[src/rtl/uart_tx.sv]
// rtl/uart_tx.sv - UART transmitter: start bit, 8 data bits LSB first, optional even parity, stop bit.
// Optional parity bit enabled by defining UART_TX_PARITY_EN.
module uart_tx #(
  parameter int CLKS_PER_BIT = 16,
  parameter int DATA_BITS    = 8
) (
  input  logic                 clk,
  input  logic                 rst_n,
  input  logic [DATA_BITS-1:0] tx_data,
  input  logic                 tx_valid,
  output logic                 tx_ready,
  output logic                 tx,
  output logic                 busy,
  output logic                 done
);

  localparam int CW = $clog2(CLKS_PER_BIT);
  localparam int BW = $clog2(DATA_BITS);
  localparam logic [CW-1:0] BAUD_LAST = CW'(CLKS_PER_BIT - 1);
  localparam logic [BW-1:0] BIT_LAST  = BW'(DATA_BITS - 1);

  typedef enum logic [2:0] {
    S_IDLE,
    S_START,
    S_DATA,
`ifdef UART_TX_PARITY_EN
    S_PARITY,
`endif
    S_STOP
  } state_t;

  state_t                 state_q, state_d;
  logic [CW-1:0]          baud_q, baud_d;
  logic [BW-1:0]          bit_q, bit_d;
  logic [DATA_BITS-1:0]   shift_q, shift_d;
  logic                   tx_q, tx_d;
  logic                   busy_q, busy_d;
  logic                   done_q, done_d;
  logic                   bit_end;
`ifdef UART_TX_PARITY_EN
  logic                   parity_q, parity_d;
`endif

  always_ff @(posedge clk or negedge rst_n) begin
    if (!rst_n) begin
      state_q  <= S_IDLE;
      baud_q   <= '0;
      bit_q    <= '0;
      shift_q  <= '0;
      tx_q     <= 1'b1;
      busy_q   <= 1'b0;
      done_q   <= 1'b0;
`ifdef UART_TX_PARITY_EN
      parity_q <= 1'b0;
`endif
    end else begin
      state_q  <= state_d;
      baud_q   <= baud_d;
      bit_q    <= bit_d;
      shift_q  <= shift_d;
      tx_q     <= tx_d;
      busy_q   <= busy_d;
      done_q   <= done_d;
`ifdef UART_TX_PARITY_EN
      parity_q <= parity_d;
`endif
    end
  end

  assign bit_end = (baud_q == BAUD_LAST);

  // tx_d is the value the line takes after the next edge, so tx only moves at bit boundaries.
  always_comb begin
    state_d  = state_q;
    baud_d   = baud_q;
    bit_d    = bit_q;
    shift_d  = shift_q;
    tx_d     = tx_q;
    busy_d   = busy_q;
    done_d   = 1'b0;
`ifdef UART_TX_PARITY_EN
    parity_d = parity_q;
`endif
    if (state_q != S_IDLE) begin
      baud_d = bit_end ? '0 : baud_q + 1'b1;
    end
    case (state_q)
      S_IDLE: begin
        if (tx_valid) begin
          state_d  = S_START;
          shift_d  = tx_data;
          tx_d     = 1'b0;
          busy_d   = 1'b1;
          baud_d   = '0;
          bit_d    = '0;
`ifdef UART_TX_PARITY_EN
          parity_d = ^tx_data;
`endif
        end
      end
      S_START: begin
        if (bit_end) begin
          state_d = S_DATA;
          tx_d    = shift_q[0];
        end
      end
      S_DATA: begin
        if (bit_end) begin
          shift_d = shift_q >> 1;
          if (bit_q == BIT_LAST) begin
`ifdef UART_TX_PARITY_EN
            state_d = S_PARITY;
            tx_d    = parity_q;
`else
            state_d = S_STOP;
            tx_d    = 1'b1;
`endif
          end else begin
            bit_d = bit_q + 1'b1;
            tx_d  = shift_q[1];
          end
        end
      end
`ifdef UART_TX_PARITY_EN
      S_PARITY: begin
        if (bit_end) begin
          state_d = S_STOP;
          tx_d    = 1'b1;
        end
      end
`endif
      S_STOP: begin
        if (bit_end) begin
          state_d = S_IDLE;
          tx_d    = 1'b1;
          busy_d  = 1'b0;
          done_d  = 1'b1;
        end
      end
      default: begin
        state_d = S_IDLE;
        tx_d    = 1'b1;
        busy_d  = 1'b0;
      end
    endcase
  end

  assign tx_ready = (state_q == S_IDLE);
  assign tx       = tx_q;
  assign busy     = busy_q;
  assign done     = done_q;

endmodule

[config.mk]
export PLATFORM = asap7
export DESIGN_NAME = uart_tx
export DESIGN_NICKNAME = d
export VERILOG_FILES = /design/src/rtl/uart_tx.sv
export SDC_FILE = /design/constraint.sdc
export NUM_CORES = 1
export LEC_CHECK = 0
export BUFFER_PORTS_ARGS = -buffer_cell BUFx4_ASAP7_75t_R
export CORE_UTILIZATION = 55
export CORNER = BC
export DETAILED_ROUTE_END_ITERATION = 16
export GPL_ROUTABILITY_DRIVEN = 0
export PLACE_DENSITY = 0.88
export SYNTH_ARGS = -nofsm -noshare
export SYNTH_HDL_FRONTEND = slang
export SYNTH_SLANG_ARGS = --single-unit
[constraint.sdc]
# times in ps, capacitances in fF
create_clock -name clk -period 215 [get_ports clk]
set_input_delay 10.75 -clock clk [delete_from_list [all_inputs] [get_ports clk]]
set_output_delay 10.75 -clock clk [all_outputs]
set_load 10 [all_outputs]
==> out/summary.txt, run 1 <==
Status - finished, final reports clean
Area added between synthesis and finish - 22.3%
Post-synth top cells - AO21x1, DFFASRHQNx1, INVx1
Core Region - 29.5 um^2
Root buffer cell - BUFx2
Final Slew Violations - 0
Part of the power in registers - 35.3%
Clock buffer depth - 2
Initial Util - 56.5%
Crit path buf inv count - 3
Clock sinks - 20
Final Util - 69.2%
Post-route DRC - 0
Pwr/cell area - 41800 nW/um^2
Hpwl dp - 215 um
Drt total wl - 273 um
Tcrit/Tclk final - 94.2%
Vias - 1159
FFs w/ async S/R, synth - 100%
Data arrival time of the critical path - 192 ps
Top post-synthesis cells by area - DFFASRHQNx1, AO21x1, OA21x2, OAI21x1, AND3x1
GRT overflow - 0
CP Capture Type - primary output
Sequential-to-total area share from yosys stat - 45.5%
Post-route ant nets - 0
Register cell area after layout - 7.58 um^2
# IOs - 15
Crit-path cells - BUFx3 > NAND2x2 > INVx1 > BUFx4
CTS buffer count - 3
Filler Cell Count - 170
FF-to-FF path depth - 4
WL per Instance - 1.39 um
Largest net degree at the start of global routing - 21
First DRT Iteration DRCs - 28
Clock Skew - 2.89 ps
GR Util M4 - 1.81%
DRT Pass-1 Iters - 3
Avg Cell Area, Syn - 0.140 um^2
Dpl ws - 32.8 ps
Share of cells above drive strength 1 - 29.5%
Clock Latency Late Sink - 34 ps
Synth unique cells - 27
Row Count - 20
Slew @ Worst Pin - 70.7 ps
Clock power share - 9.7%
Fin. Hold Viols - 0
Design internal power - 0.000501 W
TNS Setup - 0 ps
TritonCTS clock tree - done
LEAKAGE - 9.32 nW
Logic pwr share - 55.0%
Synth Warn # - 1
Worst vdd ir - 0.0208 V
#FFs+latches synth - 20
H-tree level count - 1
Post-synthesis cell area - 16.7 um^2
Synthesized instance count - 119
Worst Hold Slack - 2.92 ps
Worst setup SP type - register
Critical path peak fanout - 8
Post-layout min period - 202 ps
Synth area leader - DFFASRHQNx1
CP Class - reg2out
Total track usage - 6.65%
Multi-input logic area - 7.73 um^2
Kind of cell adding the most delay to the critical path - buffers and inverters
Ys flop type - DFFASRHQNx1
Finish-stage setup viols - 0
Psw - 0.000351 W
Highest Clock Rate - 4940 MHz
RSZ-0062 raised after global routing - false
Vias in the first global route - 1126
Grt M3 use - 14.0%
Global-route wire length before repair - 488 um
Hold Path Depth - 4
Min-delay worst type - in2reg
Clock transition at the registers of the reported paths - 25 ps
Grt peak-use layer - M3
Slew HR - 77.9%
Die W - 7.50 um
Vias per cell - 5.91
N_diodes - 0
Switching Share - 41.2%
Die area - 56.3 um^2
Die height - 7.50 um
Layout Nets - 168
Max incr delay on CP - 63 ps
Maxcap violations - 0
Critical-path top delay cell - DFFASRHQNx1
Critical path depth - 4
M2 Use GR - 13.9%
Final WS setup - 12.5 ps
Share of the synthesized area in the top cell type - 45.5%
# Post-CTS Setup Buffers - 0
IO buf count - 14
Data required time of the critical path - 204 ps
==> stage by stage <==
step | power, W | std cells | cell area (um^2)
2_1_floorplan | 0.000721 | 138 | 17.5
4_1_cts | 0.000854 | 196 | 20.4
5_1_grt | 0.000884 | 196 | 20.4
3_5_place_dp | 0.000771 | 190 | 19.8
3_3_place_gp | 0.000764 | 190 | 19.8
6_report | 0.000852 | 196 | 20.4
==> worst paths after layout <==
path                                        startpoint                     end  slack, ps
worst max-delay path            state_q[1]$_DFFE_PN0P_                tx_ready         13
worst min-delay path                        tx_data[5]  shift_q[5]$_DFFE_PN0P_          3
worst max register to register  state_q[0]$_DFFE_PN0P_  shift_q[1]$_DFFE_PN0P_         28
worst min register to register        busy$_DFFE_PN0P_        busy$_DFFE_PN0P_         39
max in group asynchronous                        rst_n          tx$_DFFE_PN1P_        173
min in group asynchronous                        rst_n  shift_q[0]$_DFFE_PN0P_          9
==> power by group through the flow <==
stage / clock network, W / registers (W) / logic [W]
after global routing: 0.0000881 / 0.000306 / 0.000489
after detailed placement: 0 / 0.000306 / 0.000466
after CTS: 0.0000841 / 0.000301 / 0.000469
final: 0.0000829 / 0.000301 / 0.000468
after global placement: 0 / 0.000304 / 0.000461
after floorplan: 0 / 0.000281 / 0.000440
==> worst reg2reg max path: cells and delay by family (launching register included) <==
kind                   cells  stage delay, ps
AO/OA/AOI/OAI              2              48
AND/OR/NAND/NOR            1              24
buffers and inverters      1              31
flip-flops                 1              72
==> final cells by class <==
class,instances,share of cell area [%]
multi-input combinational,76,37.9
tap,40,5.73
clock buffer,4,1.93
sequential,20,37.2
inverter,16,3.44
timing repair buffer,20,9.45
tie,20,4.29
==> cell usage in the layout (no fill, tap or decap) <==
master / Yosys / routed
DFFASRHQNx1: 20 / 20
OR4x2: 1 / 1
OA211x2: 3 / 3
AO21x2: 1 / 1
NOR2x1: 4 / 4
INVx1: 16 / 16
AOI21x1: 3 / 3
AND3x2: 1 / 1
OAI22x1: 1 / 1
BUFx3: 3 / 4
AO21x1: 20 / 20
NOR3x1: 1 / 1
OR4x1: 1 / 1
OR3x1: 3 / 3
BUFx4: 0 / 14
OR5x1: 1 / 1
BUFx2: 1 / 5
NAND2x2: 2 / 2
NAND2x1: 2 / 2
TIEHIx1: 1 / 20
AO32x1: 1 / 1
XNOR2x2: 2 / 2
AND3x1: 9 / 9
OA21x2: 10 / 10
BUFx8: 0 / 1
OR2x2: 2 / 2
OAI21x1: 8 / 8
==> registers in the layout, indices dropped and copies added, names as in the netlist <==
register and cells:
tx 1, baud_q 4, busy 1, state_q 2, bit_q 3, shift_q 8
done 1
==> cells by family after synthesis <==
group	after synthesis	share of synthesized area [%]
compound gates	47	28.6
simple gates	27	15.8
buf+inv	22	7.79
flops	20	45.5
xor+xnor	2	1.93
other cells	1	0.263
==> per-layer routing <==
metal  wire length [um]  part of all wire [%]
M7                    0                     0
M6                    0                     0
M5                    9                   3.3
M4                   22                   8.1
M3                  140                    51
M2                  101                    37
==> timing repair <==
action | CTS | global route
endpoints found under the hold margin | 20 | 0
hold buffers | 2 | 0
resized for setup | 0 | 0
Power figures use the tool's default switching activity.
==> run 2, diff against run 1 <==
Settings changed: ABC_AREA set to 1.
==> run 2 against run 1 <==
Effect of this change: flip-flop and latch count stayed put; combinational power is 3% lower; routed wire length is 2.6% higher; cell count is 17% higher; fmax is 5.4% higher; design area is 14% higher; register-to-register slack worse by 5 ps; global-route usage is 0.38 points lower; worst hold slack better by 1.5 ps; critical path depth is 2 higher; die area is 11% higher; synthesized cell count is 22% higher.
==> out/summary.txt, run 2 <==
H-tree level count - 1 (unchanged)
Clock buffer depth - 2 (unchanged)
TritonCTS clock tree - done
Die height - 7.89 um (+5.1%)
Final Slew Violations - 0 (unchanged)
Initial Util - 57.7% (+1.1 points)
Post-layout min period - 192 ps (-10.4 ps)
LEAKAGE - 11.7 nW (+25%)
Largest net degree at the start of global routing - 21 (unchanged)
R2r setup slk - 23 ps (-5 ps)
Data arrival time of the critical path - 214 ps (+22 ps)
Slew HR - 79.9% (+2.0 points)
Vias - 1199 (+3.5%)
Synthesized instance count - 145 (+22%)
Most common library cell in the layout ignoring fill and taps - NAND2x1
FF-to-FF path depth - 6 (+2)
Worst vdd ir - 0.0176 V (-15%)
Largest registers - shift_q (8), baud_q (4), bit_q (3)
FFs w/ async S/R, synth - 100% (unchanged)
Fin. Hold Viols - 0 (unchanged)
Post-synthesis cell area - 19.1 um^2 (+15%)
Clock transition at the registers of the reported paths - 26 ps (about the same)
RSZ-0062 raised after global routing - false
Top post-synthesis cells by area - DFFASRHQNx1, NAND2x1, NAND3x1, NOR2x1, INVx1
Data required time of the critical path - 237 ps (+33 ps)
Layout Nets - 199 (+18%)
Pwr/cell area - 35000 nW/um^2 (-16%)
Post-route DRC - 0 (unchanged)
Share of the synthesized area in the top cell type - 39.8% (-5.8 points)
# IOs - 15 (unchanged)
Worst Hold Slack - 4.45 ps (+1.53 ps)
Highest Clock Rate - 5210 MHz (+5.4%)
Resized cells post-CTS - 0 (unchanged)
GRT overflow - 0 (unchanged)
Clock sinks - 20 (unchanged)
Drt total wl - 280 um (+2.6%)
M2 Use GR - 13.2% (-0.69 points)
Ys flop type - DFFASRHQNx1
Dpl ws - 26.9 ps (-5.90 ps)
Vias per cell - 5.24 (-11%)
Most instantiated library cell after synthesis - NAND2x1
CP Class - reg2reg
CP Capture Type - register
Clock Skew - 2.97 ps (+0.0726 ps)
Row Count - 21 (+5.0%)
Avg Cell Area, Syn - 0.132 um^2 (-6.0%)
Post-route ant nets - 0 (unchanged)
Overall Power - 0.000815 W (-4.4%)
Largest register FFs - 8 (unchanged)
Hold Crit Start - tx_data[7]
GR Util M4 - 1.11% (-0.70 points)
DRT Pass-1 Iters - 3 (unchanged)
Die W - 7.89 um (+5.1%)
Final WS setup - 22.9 ps (+10.4 ps)
Grt peak-use layer - M3
Synth area leader - DFFASRHQNx1
First DRT Iteration DRCs - 7 (-75%)
CTS buffer count - 3 (unchanged)
Min-delay worst type - in2reg
Clock Latency Late Sink - 35 ps (about the same)
TNS Setup - 0 ps (unchanged)
Maxcap violations - 0 (unchanged)
Root buffer cell - BUFx2
Synth Warn # - 1 (unchanged)
Total track usage - 6.28% (-0.38 points)
Sequential-to-total area share from yosys stat - 39.8% (-5.8 points)
Finished Cell Area - 23.3 um^2 (+14%)
Hpwl dp - 224 um (+4.5%)
Synth unique cells - 23 (-15%)
Grt M3 use - 13.3% (-0.67 points)
Finish-stage setup viols - 0 (unchanged)
Critical path peak fanout - 7 (-1)
Worst setup SP type - register
Slew @ Worst Pin - 64.2 ps (-6.52 ps)
Worst reg2reg startpoint - state_q[1]$_DFFE_PN0P_
Global-route wire length before repair - 493 um (+1.0%)
# Post-CTS Setup Buffers - 0 (unchanged)
#FFs+latches synth - 20 (unchanged)
Worst Hold End - shift_q[7]$_DFFE_PN0P_
Post-synth top cells - NAND2x1, INVx1, DFFASRHQNx1
Top register by number of flip-flops - shift_q
Status - finished, final reports clean
N_diodes - 0 (unchanged)
Share of cells above drive strength 1 - 20.3% (-9.2 points)
Tcrit/Tclk final - 89.3% (-4.8 points)
Most frequent cells in the layout - NAND2x1, INVx1, DFFASRHQNx1, TIEHIx1, BUFx4
Core Region - 33.1 um^2 (+12%)
IO buf count - 14 (unchanged)
Die area - 62.2 um^2 (+11%)
Area added between synthesis and finish - 21.9%
Hold Path Depth - 4 (unchanged)
RR Endpoint - shift_q[0]$_DFFE_PN0P_
Placed Area - 22.6 um^2 (+14%)
Vias in the first global route - 1248 (+11%)
WL per Instance - 1.22 um (-12%)
Cts hold-fix bufs - 3 (+1)
## run 2: layer usage
layer | part of all wire (%) | wire length [um]
M2 | 35 | 98
M3 | 53 | 149
M4 | 5.4 | 15
M5 | 5.7 | 16
M6 | 0 | 0
M7 | 0 | 0
## run 2: power by group
group	switching (W)	internal, W	leakage, nW
Sequential	0.0000534	0.000223	2.28
Clock	0.0000437	0.0000399	0.283
Combinational	0.000292	0.000163	9.13
## run 2: cell type report
| cell class | instances | area (um^2) |
|---|---|---|
| repair buffers | 22 | 2.07 |
| flip-flops and latches | 20 | 7.58 |
| tie cells | 20 | 0.875 |
| multi-input cells | 97 | 10.0 |
| inverters | 24 | 1.08 |
| well taps | 42 | 1.22 |
| clock buffers | 4 | 0.394 |
| fillers | 179 | 9.81 |
## run 2: through the flow
stage | std cells | util [%]
after floorplan | 164 | -
after global placement | 221 | 68.3
after detailed placement | 221 | 68.3
after CTS | 228 | 70.1
after global routing | 229 | 70.3
final | 229 | 70.3
## run 2: worst max path at each step
| stage | startpoint | end | slack, ps | depth (start not counted) |
|---|---|---|---|---|
| 3_3_place_gp | state_q[1]$_DFFE_PN0P_ | shift_q[3]$_DFFE_PN0P_ | 33 | 6 |
| 6_report | state_q[1]$_DFFE_PN0P_ | shift_q[0]$_DFFE_PN0P_ | 23 | 6 |
| 5_1_grt | state_q[1]$_DFFE_PN0P_ | shift_q[0]$_DFFE_PN0P_ | 15 | 6 |
| 3_5_place_dp | state_q[1]$_DFFE_PN0P_ | shift_q[5]$_DFFE_PN0P_ | 27 | 6 |
| 4_1_cts | state_q[1]$_DFFE_PN0P_ | shift_q[0]$_DFFE_PN0P_ | 23 | 6 |
| 2_1_floorplan | state_q[1]$_DFFE_PN0P_ | baud_q[3]$_DFF_PN0_ | 37 | 5 |
## run 2: cells by family (layout without fill, tap and decap cells)
group                     count (synthesis)  after routing  share of synthesized area [%]
AOI/OAI and AO/OA                        14             14                           8.26
xor gates and xnor gates                  1              1                          0.841
buffers and inverters                    27             50                           7.42
DFF                                      20             20                           39.8
other                                     1             20                          0.229
and+or+nand+nor                          82             82                           43.5
## run 2: critical path, cell delays in order, from the launching register on
cell and delay (ps):
DFFASRHQNx1 65, NAND2x2 26, NOR2x2 14, AOI21x1 22
BUFx3 27, NAND3x1 10, NAND2x1 11
==> run 3, diff against run 2 <==
Settings changed: CELL_PAD_IN_SITES_DETAIL_PLACEMENT set to 1, CELL_PAD_IN_SITES_GLOBAL_PLACEMENT set to 2, CORE_UTILIZATION 55 to 39, PLACE_DENSITY 0.88 to 0.92.
==> run 3 against run 2 <==
Effect of this change: sequential power hardly changed; via count is 4.3% higher; fmax is 0.32% lower; design area is 1.0% higher; clock-buffer cell count stayed put; global-route usage is 0.81 points lower; critical path type unchanged; largest power group unchanged.
==> out/summary.txt, run 3 (synthesis gave the netlist of run 2 again) <==
Die W - 8.99 um (+14%)
Post-route DRC - 0 (unchanged)
Most common library cell in the layout ignoring fill and taps - NAND2x1
Finish-stage setup viols - 0 (unchanged)
# Post-CTS Setup Buffers - 0 (unchanged)
Final Slew Violations - 0 (unchanged)
Total track usage - 5.47% (-0.81 points)
Clock transition at the registers of the reported paths - 26 ps (about the same)
Overall Power - 0.000820 W (+0.58%)
Critical-path top delay cell - DFFASRHQNx1
Post-route ant nets - 0 (unchanged)
Placed Area - 22.8 um^2 (+1.0%)
H-tree level count - 1 (unchanged)
Final WS setup - 22.3 ps (-0.624 ps)
Worst reg2reg startpoint - state_q[1]$_DFFE_PN0P_
R2r setup slk - 22 ps (about the same)
Drt total wl - 330 um (+18%)
Data required time of the critical path - 236 ps (about the same)
Hold Path Depth - 4 (unchanged)
M3 routed WL - 178 um (+19%)
Largest net degree at the start of global routing - 21 (unchanged)
Top register by number of flip-flops - shift_q
Post-layout min period - 193 ps (+0.624 ps)
RSZ-0062 raised after global routing - false
M4 WL - 11 um (-27%)
Hpwl dp - 255 um (+14%)
Tcrit/Tclk final - 89.6% (+0.29 points)
Slew HR - 78.2% (-1.8 points)
Worst Hold End - shift_q[7]$_DFFE_PN0P_
Global-route wire length before repair - 559 um (+13%)
Vias per cell - 5.27 (+0.73%)
Share of cells above drive strength 1 - 20.3% (unchanged)
# IOs - 15 (unchanged)
Row Count - 25 (+19%)
Root buffer cell - BUFx2
Crit-path cells - NAND2x2 > NOR2x2 > AOI21x1 > BUFx3 > NAND3x1 > NAND2x1
Slew @ Worst Pin - 69.9 ps (+5.72 ps)
Pwr/cell area - 34900 nW/um^2 (-0.42%)
Max incr delay on CP - 66 ps (about the same)
CP Class - reg2reg
Highest Clock Rate - 5190 MHz (-0.32%)
Clock buffer depth - 2 (unchanged)
Final Util - 50.0% (-20 points)
Vias - 1250 (+4.3%)
Critical path peak fanout - 7 (unchanged)
Die area - 80.9 um^2 (+30%)
Fin. Hold Viols - 0 (unchanged)
Initial Util - 40.6% (-17 points)
Crit path buf inv count - 1 (unchanged)
Largest register FFs - 8 (unchanged)
TritonCTS clock tree - done
DRT Pass-1 Iters - 2 (-1)
IO buf count - 14 (unchanged)
Worst setup SP type - register
Min-delay worst type - in2reg
Wl on M2 - 128 um (+31%)
Resized cells post-CTS - 0 (unchanged)
Cts hold-fix bufs - 3 (unchanged)
Status - finished, final reports clean
Finished Cell Area - 23.5 um^2 (+1.0%)
TNS Setup - 0 ps (unchanged)
Clock Skew - 2.84 ps (-0.130 ps)
Kind of cell adding the most delay to the critical path - flip-flops
Clock Latency Late Sink - 34 ps (about the same)
Maxcap violations - 0 (unchanged)
CP Capture Type - register
FF-to-FF path depth - 6 (unchanged)
Layout Nets - 199 (unchanged)
Data arrival time of the critical path - 214 ps (about the same)
RR Endpoint - shift_q[0]$_DFFE_PN0P_
Die height - 8.99 um (+14%)
Most frequent cells in the layout - NAND2x1, INVx1, DFFASRHQNx1, TIEHIx1, BUFx4
First DRT Iteration DRCs - 11 (+4)
GRT overflow - 0 (unchanged)
Largest registers - shift_q (8), baud_q (4), bit_q (3)
Hold Crit Start - tx_data[7]
CTS buffer count - 3 (unchanged)
N_diodes - 0 (unchanged)
Area added between synthesis and finish - 23.2%
LEAKAGE - 11.7 nW (unchanged)
Clock sinks - 20 (unchanged)
WL per Instance - 1.39 um (+14%)
Vias in the first global route - 1304 (+4.5%)
Worst vdd ir - 0.00564 V (-68%)
Dpl ws - 26.7 ps (-0.248 ps)
Core Region - 47.0 um^2 (+42%)
-- run 3: cell counts in the layout (fill, tap and decap cells not counted) --
Identical to the previous run, type by type.
-- run 3: worst max-delay path by stage --
stage	startpoint	endpoint	slack, ps	cells after the start
after floorplan	state_q[1]$_DFFE_PN0P_	baud_q[3]$_DFF_PN0_	37	5
after global placement	state_q[1]$_DFFE_PN0P_	shift_q[1]$_DFFE_PN0P_	32	6
after detailed placement	state_q[1]$_DFFE_PN0P_	shift_q[2]$_DFFE_PN0P_	27	6
after CTS	state_q[1]$_DFFE_PN0P_	shift_q[4]$_DFFE_PN0P_	23	6
after global routing	state_q[1]$_DFFE_PN0P_	shift_q[3]$_DFFE_PN0P_	14	6
final	state_q[1]$_DFFE_PN0P_	shift_q[0]$_DFFE_PN0P_	22	6
-- run 3: report_power, final --
group / total (W) / internal [W] / switching (W)
clock network: 0.0000840 / 0.0000399 / 0.0000441
registers: 0.000276 / 0.000223 / 0.0000527
logic: 0.000460 / 0.000164 / 0.000297
-- run 3: cell type report --
| class | instances | area, um^2 |
|---|---|---|
| inverters | 24 | 1.08 |
| multi-input cells | 97 | 10.0 |
| well taps | 50 | 1.46 |
| fillers | 327 | 23.5 |
| clock buffers | 4 | 0.394 |
| repair buffers | 22 | 2.07 |
| tie cells | 20 | 0.875 |
| flip-flops and latches | 20 | 7.58 |
-- run 3: layer usage --
layer | vias up | track usage [%] | share of wire [%]
M1 | 502 | - | -
M2 | 704 | 11.2 | 39
M3 | 35 | 12.1 | 54
M4 | 9 | 0.787 | 3.3
M5 | 0 | 2.25 | 3.3
M6 | 0 | 0 | 0
M7 | - | 0 | 0
-- run 3: worst reg2reg max path, stage delays in order, from the launching register on --
cell and delay (ps):
DFFASRHQNx1 66, NAND2x2 27, NOR2x2 15, AOI21x1 23, BUFx3 28, NAND3x1 11
NAND2x1 11
-- run 3: metrics by stage --
stage,instances,hold WS (ps)
finish,237,5.67
global route,237,5.98
CTS,236,0.793
detailed placement,229,19.8
global placement,229,19.7
floorplan,164,-15.0
